File: config.mk
export PLATFORM = asap7
export DESIGN_NAME = ifid_hazard_ctrl
export DESIGN_NICKNAME = d
export VERILOG_FILES = /design/src/rtl/ifid_hazard_ctrl.sv
export SDC_FILE = /design/constraint.sdc
export NUM_CORES = 1
export LEC_CHECK = 0
export ABC_AREA = 1
export CAP_MARGIN = 5
export CORE_AREA = 0.5 0.5 4.9 5.1
export CORNER = BC
export DETAILED_ROUTE_END_ITERATION = 10
export DIE_AREA = 0 0 5.4 5.6
export DONT_BUFFER_PORTS = 1
export SLEW_MARGIN = 20
export SYNTH_ARGS = -nofsm -noshare
export SYNTH_HDL_FRONTEND = slang
export SYNTH_SLANG_ARGS = --single-unit
File: constraint.sdc
# times in ps, capacitances in fF
create_clock -name clk -period 340 [get_ports clk]
set_input_delay 102 -clock clk [delete_from_list [all_inputs] [get_ports clk]]
set_output_delay 102 -clock clk [all_outputs]
set_load 1 [all_outputs]
File: src/rtl/ifid_hazard_ctrl.sv
// Front-of-pipe stall/flush sequencer: holds IF/ID, injects no-ops, gates PC and requests ID/EX bubbles.
// Optional HAZARD_PERF_CNT_EN adds saturating stall/flush cycle counters.
module ifid_hazard_ctrl #(
  parameter int FLUSH_CYCLES = 1,
  parameter int LOAD_LAT     = 1,
  parameter int CNT_W        = 4
) (
  input  logic       clk,
  input  logic       rst_n,
  input  logic [4:0] id_rs,
  input  logic [4:0] id_rt,
  input  logic       id_uses_rt,
  input  logic [4:0] ex_rd,
  input  logic       ex_mem_read,
  input  logic       ex_redirect,
  input  logic       ext_busy,
  input  logic       halt_req,
  input  logic       resume,
  output logic       data_hazard,
  output logic       PC_hazard,
  output logic       pc_write_en,
  output logic       idex_bubble,
  output logic [2:0] state_out
`ifdef HAZARD_PERF_CNT_EN
  ,
  output logic [15:0] stall_cycles,
  output logic [15:0] flush_cycles
`endif
);

  typedef enum logic [2:0] {
    S_RUN      = 3'd0,
    S_LD_STALL = 3'd1,
    S_FLUSH    = 3'd2,
    S_EXT_WAIT = 3'd3,
    S_HALT     = 3'd4
  } state_t;

  localparam logic [CNT_W-1:0] FLUSH_RELOAD = CNT_W'(FLUSH_CYCLES - 2);
  localparam logic [CNT_W-1:0] LOAD_RELOAD  = CNT_W'(LOAD_LAT - 2);

  if (FLUSH_CYCLES < 1 || FLUSH_CYCLES > 15) begin : g_bad_flush
    $error("FLUSH_CYCLES must be in 1..15");
  end
  if (LOAD_LAT < 1 || LOAD_LAT > 15) begin : g_bad_load
    $error("LOAD_LAT must be in 1..15");
  end
  if ((FLUSH_CYCLES - 2) >= (1 << CNT_W) || (LOAD_LAT - 2) >= (1 << CNT_W)) begin : g_bad_cnt_w
    $error("CNT_W too narrow for the configured reload values");
  end

  state_t           state, state_nxt;
  logic [CNT_W-1:0] cnt, cnt_nxt;
  logic             lu;
  logic             run_eval;
  logic             dh, ph, pwe, bub;

  assign lu = ex_mem_read && (ex_rd != 5'd0) &&
              ((ex_rd == id_rs) || (id_uses_rt && (ex_rd == id_rt)));

  always_comb begin
    state_nxt = state;
    cnt_nxt   = cnt;
    dh        = 1'b0;
    ph        = 1'b0;
    pwe       = 1'b1;
    bub       = 1'b0;
    run_eval  = 1'b0;
    case (state)
      S_FLUSH: begin
        ph  = 1'b1;
        bub = 1'b1;
        if (ex_redirect)      cnt_nxt = FLUSH_RELOAD;
        else if (cnt == '0)   state_nxt = S_RUN;
        else                  cnt_nxt = cnt - 1'b1;
      end
      S_LD_STALL: begin
        dh  = 1'b1;
        pwe = 1'b0;
        bub = 1'b1;
        if (cnt == '0) state_nxt = S_RUN;
        else           cnt_nxt = cnt - 1'b1;
      end
      S_EXT_WAIT: begin
        // The release cycle is decided exactly as a RUN cycle, with no lost slot.
        if (ext_busy) begin
          dh  = 1'b1;
          pwe = 1'b0;
          bub = 1'b1;
        end else begin
          run_eval = 1'b1;
        end
      end
      S_HALT: begin
        dh  = 1'b1;
        pwe = 1'b0;
        bub = 1'b1;
        if (resume) state_nxt = S_RUN;
      end
      default: run_eval = 1'b1;
    endcase

    if (run_eval) begin
      state_nxt = S_RUN;
      if (ex_redirect) begin
        ph  = 1'b1;
        bub = 1'b1;
        pwe = 1'b1;
        if (FLUSH_CYCLES > 1) begin
          state_nxt = S_FLUSH;
          cnt_nxt   = FLUSH_RELOAD;
        end
      end else if (ext_busy) begin
        dh        = 1'b1;
        pwe       = 1'b0;
        bub       = 1'b1;
        state_nxt = S_EXT_WAIT;
      end else if (lu) begin
        dh  = 1'b1;
        pwe = 1'b0;
        bub = 1'b1;
        if (LOAD_LAT > 1) begin
          state_nxt = S_LD_STALL;
          cnt_nxt   = LOAD_RELOAD;
        end
      end else if (halt_req) begin
        dh        = 1'b1;
        pwe       = 1'b0;
        bub       = 1'b1;
        state_nxt = S_HALT;
      end
    end
  end

  always_ff @(posedge clk or negedge rst_n) begin
    if (!rst_n) begin
      state <= S_RUN;
      cnt   <= '0;
    end else begin
      state <= state_nxt;
      cnt   <= cnt_nxt;
    end
  end

  // Reset overrides the decode so the front end sits on no-ops while held.
  assign data_hazard = rst_n & dh;
  assign PC_hazard   = ~rst_n | ph;
  assign pc_write_en = rst_n & pwe;
  assign idex_bubble = ~rst_n | bub;
  assign state_out   = state;

`ifdef HAZARD_PERF_CNT_EN
  always_ff @(posedge clk or negedge rst_n) begin
    if (!rst_n) begin
      stall_cycles <= '0;
      flush_cycles <= '0;
    end else begin
      if (dh && (stall_cycles != 16'hFFFF)) stall_cycles <= stall_cycles + 16'd1;
      if (ph && (flush_cycles != 16'hFFFF)) flush_cycles <= flush_cycles + 16'd1;
    end
  end
`endif

endmodule

==> reports/qor.yml, run 1 <==
report.final.slew_viol_count: 0
m2Wirelength_um: 26
wl_per_cell_um: 1.000
r2r_end: "state_out[2]"
slew_headroom_pct: 89.00
die_w_um: 5.400
synth_area_sq_um: 6.648
cts_setup_buffers: 0
via_count: 402
rsz0062_at_grt: "no"
core_area_sq_um: 18.66
viasPerCell: 4.418
yosysUniqueCellTypes: 21
portBuffers: 0
hold_path_class: "primary input to async pin"
grt_pass1_vias: 443
design_area_sq_um: 7.771
drive_gt1_share_pct: 28.81
synth_cells: 56
clock-sinks: 2
rows: 16
wl_m4_um: 20
layout.nets: 84
cap_viol_max_count: 0
crit_path_start_kind: "primary input"
grt_usage_pct: 4.344
grt_overflow: 0
post-route-drc-count: 0
intPower_mw: 0.03160
p_sw_share_pct: 37.15
finalWeightedCongestion: 0.4935
cts_made_buffers: 3
diodes: 0
cts_tree: "done"
die_h_um: 5.600
cp.required_ps: 238
root_buffer: "BUFx2"
cts_max_level: 1
synth_top_cell_area_share_pct: 23.68
synthFlopType: "DFFASRHQNx1"
arrival_ps: 182
finalHoldViolCount: 0
syn2layout_area_growth_pct: 16.89
die_area_sq_um: 30.24
route.m3.wl_um: 41
dp_hpwl_um: 88.60
routed_wl_um: 91
antenna_left: 0
skew_ps: 0.5309
vdd_drop_max_mv: 1.799
cts_resized: 0
ys_top_cells_by_count: "9 x XOR2x1, 8 x INVx1, 6 x NOR2x1, 5 x NAND2x1"
top_layer: "M5"
setup_viol_count_final: 0
initial_core_util_pct: 35.62
tightest_slew_ps: 35.20
grt_max_degree: 6
max_clock_freq_mhz: 3524
period_minus_slack_ps: 283.8
clk_latency_ps: 24
critical_path_class: "primary input to output port"
yosysMostFrequentCell: "XOR2x1"
r2r_start: "state_out[1]"
syn_area_per_cell_sq_um: 0.1187
io_pins: 30
fin_setup_tns_ps: 0
crit_fanout: 2
ys_seq_area_share_pct: 11.40
p_per_area_nw_per_um2: 6471
status: "finished clean"
clk_path_buf_depth: 2
r2r_cells: 5
p_comb_share_pct: 50.4
grt_pass1_wl_um: 164
largest_reg_flops: 2
end_kind: "output port"
dpl_cell_area_sq_um: 7.552
dr.first_iter.drc_count: 18
ys_ff_latch: 2
p_clk_share_pct: 32.2
regToRegSetupSlack_ps: 201
yosysTopAreaCell: "XOR2x1"
async_flop_share_pct: 100.0
drt_pass1_iterations: 2
p_leak_nw: 4.729
path_clk_slew_ps: 5
p_sw_mw: 0.01868
netlist_top_cells_area: "XOR2x1 24%, DFFASRHQNx1 11%, NOR2x1 7.9%"
seqPwrFrac_pct: 17.4
holdBufCountCts: 0
finalCritPeriodShare_pct: 83.46
ys_warn_count: 1
==> per-stage QoR <==
stage | hold WS [ps] | setup slack [ps] | cells | util (%) | total power [mW]
5_1_grt | 59.24 | 50.82 | 91 | 41.64 | 0.05246
3_3_place_gp | 64.15 | 55.88 | 88 | 40.47 | 0.03430
4_1_cts | 60.13 | 54.87 | 91 | 41.64 | 0.05069
6_report | 60.22 | 56.24 | 91 | 41.64 | 0.05029
2_1_floorplan | 60.91 | 59.14 | 57 | - | 0.03372
3_5_place_dp | 63.81 | 54.88 | 88 | 40.47 | 0.03435
==> power groups by stage <==
stage               combinational (mW)  clock [mW]  sequential (mW)
detailed placement              0.0255           0          0.00883
CTS                             0.0256      0.0164          0.00878
global placement                0.0255           0          0.00882
floorplan                       0.0250           0          0.00875
global route                    0.0266      0.0170          0.00883
finish                          0.0254      0.0162          0.00875
==> placed cells by master (no fill, tap or decap) <==
master | synthesis | layout
XOR2x1 | 9 | 9
INVx1 | 8 | 8
NOR2x1 | 6 | 6
NAND2x1 | 5 | 5
NOR2x2 | 3 | 3
NAND3x1 | 3 | 3
AOI21x1 | 3 | 3
BUFx2 | 1 | 3
INVx3 | 2 | 2
AO21x2 | 2 | 2
OR3x2 | 2 | 2
AND3x1 | 2 | 2
DFFASRHQNx1 | 2 | 2
TIEHIx1 | 1 | 2
AND3x4 | 1 | 1
OR2x4 | 1 | 1
OA21x2 | 1 | 1
XNOR2x2 | 1 | 1
OAI21x1 | 1 | 1
OR2x2 | 1 | 1
AND4x1 | 1 | 1
==> cells by family (layout without fill, tap and decap cells) <==
family,Yosys count,count (layout),synth area share [%]
flip-flops,2,2,11.40
other,1,2,0.6579
AND/OR/NAND/NOR,25,25,41.67
AO/OA/AOI/OAI,7,7,11.62
buffers and inverters,11,13,8.553
XOR/XNOR,10,10,26.10
==> how the worst max path moves through the flow <==
stage	from	end	cells after the start
finish	id_rt[1]	pc_write_en	7
floorplan	id_rt[1]	pc_write_en	7
CTS	id_rt[1]	pc_write_en	7
global route	id_rt[1]	pc_write_en	7
detailed placement	id_rt[1]	pc_write_en	7
global placement	id_rt[1]	pc_write_en	7
==> layer usage <==
metal | up-vias | global-route usage (%)
M1 | 165 | -
M7 | - | 0
M2 | 185 | 7.754
M6 | 0 | 0
M5 | 0 | 1.404
M4 | 7 | 2.766
M3 | 45 | 9.249
==> critical path, cell delays in order <==
cell and delay, ps:
XOR2x1 16, NOR2x2 12, NAND2x1 12, NOR2x1 9, OAI21x1 12, NAND2x1 8
AOI21x1 10
==> area by class of cell <==
class	count	area [sq um]
Clock buffer	3	0.2187
Fill cell	94	10.89
Multi-Input combinational cell	42	5.278
Tap cell	32	0.9331
Sequential cell	2	0.7582
Inverter	10	0.4957
Tie cell	2	0.08748
(Power assumes the default switching activity.)
==> run 2: changes to the inputs <==
Clock period 340 ps to 240 ps, I/O delays scaled along.
==> run 2 against run 1 <==
Design area unchanged. Clock skew about the same. Count of clock-buffer cells in the layout unchanged. First-iteration DRC count down 100%. Sequential share of layout area unchanged. Non-clock buffer count unchanged. Critical path depth down 1. Routed wire length up 3.3%. Die area unchanged. Worst setup slack worse by 42 ps. Global-route usage down 0.051 points. Critical endpoint unchanged. Highest routed layer unchanged.
==> reports/qor.yml, run 2 (synthesis results as in run 1) <==
status: "finished clean"
grt_pass1_wl_um: 161
grt_max_degree: 6
finalHoldViolCount: 0
finalCritPeriodShare_pct: 94.00
p_leak_nw: 4.729
routed_wl_um: 94
clk_path_buf_depth: 2
final_common_cell: "XOR2x1"
antenna_left: 0
drive_gt1_share_pct: 28.81
layout.nets: 84
clk_latency_ps: 24
grt_pass1_vias: 423
finalWeightedCongestion: 0.4936
clock-sinks: 2
setup_viol_count_final: 0
cts_made_buffers: 3
wl_per_cell_um: 1.033
final_cell_mix: "9 x XOR2x1, 8 x INVx1, 6 x NOR2x1"
end_kind: "output port"
largest_reg_flops: 2
report.final.slew_viol_count: 0
cts_max_level: 1
root_buffer: "BUFx2"
core_area_sq_um: 18.66
period_minus_slack_ps: 225.6
cp.required_ps: 168
p_per_area_nw_per_um2: 9137
slew_headroom_pct: 88.57
rows: 16
portBuffers: 0
viasPerCell: 4.538
placedCellCount: 88
initial_core_util_pct: 35.62
via_count: 413
skew_ps: 0.5351
syn2layout_area_growth_pct: 16.89
arrival_ps: 154
cap_viol_max_count: 0
fin_cells: 91
tightest_slew_ps: 36.56
grt_overflow: 0
r2r_cells: 5
hold_path_class: "primary input to async pin"
cts_setup_buffers: 0
max_clock_freq_mhz: 4432
cts_tree: "done"
crit_path_start_kind: "flip-flop"
die_area_sq_um: 30.24
post-route-drc-count: 0
drt_pass1_iterations: 1
die_h_um: 5.600
critical_path_class: "flip-flop to output port"
cts_resized: 0
rsz0062_at_grt: "no"
die_w_um: 5.400
utilization_pct: 41.64
dp_hpwl_um: 90.60
io_pins: 30
dr.first_iter.drc_count: 0
fin_setup_tns_ps: 0
crit_fanout: 4
vdd_drop_max_mv: 3.656
diodes: 0
grt_usage_pct: 4.293
path_clk_slew_ps: 5
holdBufCountCts: 0
[run 2: where the power goes]
| group | internal, mW | leakage (nW) | total (mW) | switching, mW |
|---|---|---|---|---|
| sequential | 0.0109 | 0.218 | 0.0124 | 0.00147 |
| clock | 0.0163 | 0.130 | 0.0227 | 0.00638 |
| combinational | 0.0176 | 4.38 | 0.0360 | 0.0184 |
[run 2: area by class of cell]
type                    count  area, sq um
fillers                   110        10.89
multi-input cells          42        5.278
well taps                  32       0.9331
flip-flops and latches      2       0.7582
inverters                  10       0.4957
clock buffers               3       0.2187
tie cells                   2      0.08748
[run 2: per-stage QoR]
stage	area, sq um	power (mW)	hold slack [ps]	setup WS (ps)
3_5_place_dp	7.552	0.04870	55.20	15.16
6_report	7.771	0.07101	30.39	14.39
4_1_cts	7.771	0.07172	30.04	14.00
3_3_place_gp	7.552	0.04856	55.20	15.45
2_1_floorplan	6.692	0.04777	55.10	19.14
5_1_grt	7.771	0.07413	29.21	9.207
[run 2: per-layer routing]
layer / track usage (%) / vias to the layer above / wire (um)
M7: 0 / - / 0
M6: 0 / 0 / 0
M5: 2.184 / 0 / 5
M4: 2.911 / 11 / 18
M3: 8.208 / 43 / 40
M2: 7.898 / 195 / 29
M1: - / 164 / -
[run 2: worst max-delay path, cell delays in order, from the launching register on]
cell and delay [ps]:
DFFASRHQNx1 46, INVx3 12, NOR2x1 15, OR3x2 29
INVx1 8, NAND2x1 8, AOI21x1 10
[run 2: worst paths after layout]
path | startpoint | endpoint | slack, ps
min in group clk | ext_busy | state_out[1] | 62
worst min-delay path | rst_n | state_out[2] | 30
max in group asynchronous | rst_n | state_out[1] | 199
worst max register to register | state_out[1] | state_out[2] | 100
worst max-delay path | state_out[1] | pc_write_en | 14
worst min register to register | state_out[1] | state_out[2] | 64
==> run 3: changes to the inputs <==
--- a/config.mk
+++ b/config.mk
@@ -13,4 +13,5 @@
 export DIE_AREA = 0 0 5.4 5.6
 export DONT_BUFFER_PORTS = 1
+export PLACE_DENSITY = 0.54
 export SLEW_MARGIN = 20
 export SYNTH_ARGS = -nofsm -noshare
==> constraint.sdc (replaced) <==
# times in ps, capacitances in fF
create_clock -name clk -period 240 [get_ports clk]
set_input_delay 12 -clock clk [delete_from_list [all_inputs] [get_ports clk]]
set_output_delay 12 -clock clk [all_outputs]
set_load 1 [all_outputs]
==> run 3 against run 2 <==
Count of clock-buffer cells in the layout unchanged. Global-route usage rose by 0.13 points. Critical path depth did not move. Cell count increased by 3.3%. Critical path type unchanged. Non-clock buffer count increased by 3. Clock skew about the same. Core utilization is 1.2 points higher. Combinational power up 4%. Power up 2.5%. Sequential share of layout area down 0.27 points.
==> reports/qor.yml, run 3 (synthesis results as in run 1) <==
antenna_left: 0
holdBufCountCts: 3
portBuffers: 0
rows: 16
finalHoldViolCount: 0
grt_pass1_wl_um: 155
status: "finished clean"
grt_overflow: 0
rsz0062_at_grt: "no"
slew_headroom_pct: 88.90
fin_setup_tns_ps: 0
global_route.usage.m4_pct: 2.038
top_usage_layer: "M3"
grtUsagem2_pct: 7.095
crit_end: "pc_write_en"
cts_made_buffers: 3
skew_ps: 0.5624
cts_resized: 0
io_pins: 30
cp-startpoint: "state_out[1]"
initial_core_util_pct: 35.62
critical_path_class: "flip-flop to output port"
regToRegSetupSlack_ps: 101
cts_setup_buffers: 0
tightest_slew_ps: 35.53
vdd_drop_max_mv: 1.911
p_leak_nw: 4.860
post-route-drc-count: 0
report.final.slew_viol_count: 0
utilization_pct: 42.81
drt_pass1_iterations: 1
grt_max_degree: 6
period_minus_slack_ps: 165.5
path_cells: "INVx3, NOR2x1, OR3x2, INVx1, NAND2x1, AOI21x1"
r2r_cells: 5
worstSetupPathDepth: 6
die_area_sq_um: 30.24
final_common_cell: "XOR2x1"
diodes: 0
path_buf_inv: 2
cpLargestDelayFamily: "simple AND/OR/NAND/NOR gates"
dp_hpwl_um: 89.80
die_h_um: 5.600
finalCritPeriodShare_pct: 68.96
core_area_sq_um: 18.66
arrival_ps: 154
largest_reg_flops: 2
die_w_um: 5.400
grt_usage_pct: 4.424
syn2layout_area_growth_pct: 20.18
globalRoutem3Util_pct: 8.439
cts_max_level: 1
grt_pass1_vias: 480
cap_viol_max_count: 0
cp.required_ps: 228
r2r_end: "state_out[2]"
r2r_start: "state_out[1]"
fill_cells: 115
path_clk_slew_ps: 5
clk_latency_ps: 24
routed_wl_um: 98
via_count: 428
final_cell_mix: "9 x XOR2x1, 8 x INVx1, 6 x NOR2x1, 6 x BUFx2, 5 x NAND2x1"
cts_tree: "done"
clk_path_buf_depth: 2
setup_viol_count_final: 0
drive_gt1_share_pct: 32.26
viasPerCell: 4.553
dr.first_iter.drc_count: 0
crit_fanout: 4
hold_path_class: "primary input to flip-flop"
critical_path.slowest_cell: "DFFASRHQNx1"
finalWeightedCongestion: 0.4722
crit_path_start_kind: "flip-flop"
slowest_delay_ps: 46
wl_per_cell_um: 1.043
p_per_area_nw_per_um2: 9105
layout.nets: 87
root_buffer: "BUFx2"
end_kind: "output port"
max_clock_freq_mhz: 6042
clock-sinks: 2
run 3: worst min path at each step:
stage / start / endpoint / slack [ps] / depth (start not counted)
after floorplan: rst_n / state_out[1] / -5 / 0
after global placement: rst_n / state_out[1] / -5 / 0
after detailed placement: rst_n / state_out[1] / -5 / 0
after CTS: ext_busy / state_out[1] / 1 / 2
after global routing: ext_busy / state_out[1] / 0.7 / 2
final: ext_busy / state_out[1] / 2 / 2
run 3: layer usage:
metal,wire length [um],share of wire [%]
M5,14,14
M6,0,0
M3,44,45
M7,0,0
M4,8,8.2
M2,31,32
run 3: worst register-to-register path: cells and delay by family, from the launching register on:
family / cells / stage delay (ps)
flops: 1 / 46
simple gates: 3 / 51
compound gates: 1 / 16
buf+inv: 1 / 13
run 3: stage by stage:
stage          hold slack (ps)  setup slack (ps)  cells  power, mW  area [sq um]
6_report                 1.577             74.49     94    0.07275         7.990
3_5_place_dp            -4.796             100.8     88    0.04871         7.552
3_3_place_gp            -4.737             101.0     88    0.04860         7.552
4_1_cts                  1.304             74.58     94    0.07352         7.990
2_1_floorplan           -4.904             105.8     57    0.04777         6.692
5_1_grt                 0.7136             70.16     94    0.07625         7.990
run 3: power by group:
group | leakage [nW] | switching [mW] | internal, mW
Sequential | 0.218 | 0.00146 | 0.0109
Clock | 0.130 | 0.00684 | 0.0163
Combinational | 4.51 | 0.0189 | 0.0184
Total | 4.86 | 0.0272 | 0.0456
run 3: cell type report:
cell class              instances  area, sq um  area share, %
clock buffers                   3       0.2187          2.737
multi-input cells              42        5.278          66.06
flip-flops and latches          2       0.7582          9.489
well taps                      32       0.9331          11.68
repair buffers                  3       0.2187          2.737
inverters                      10       0.4957          6.204
tie cells                       2      0.08748          1.095
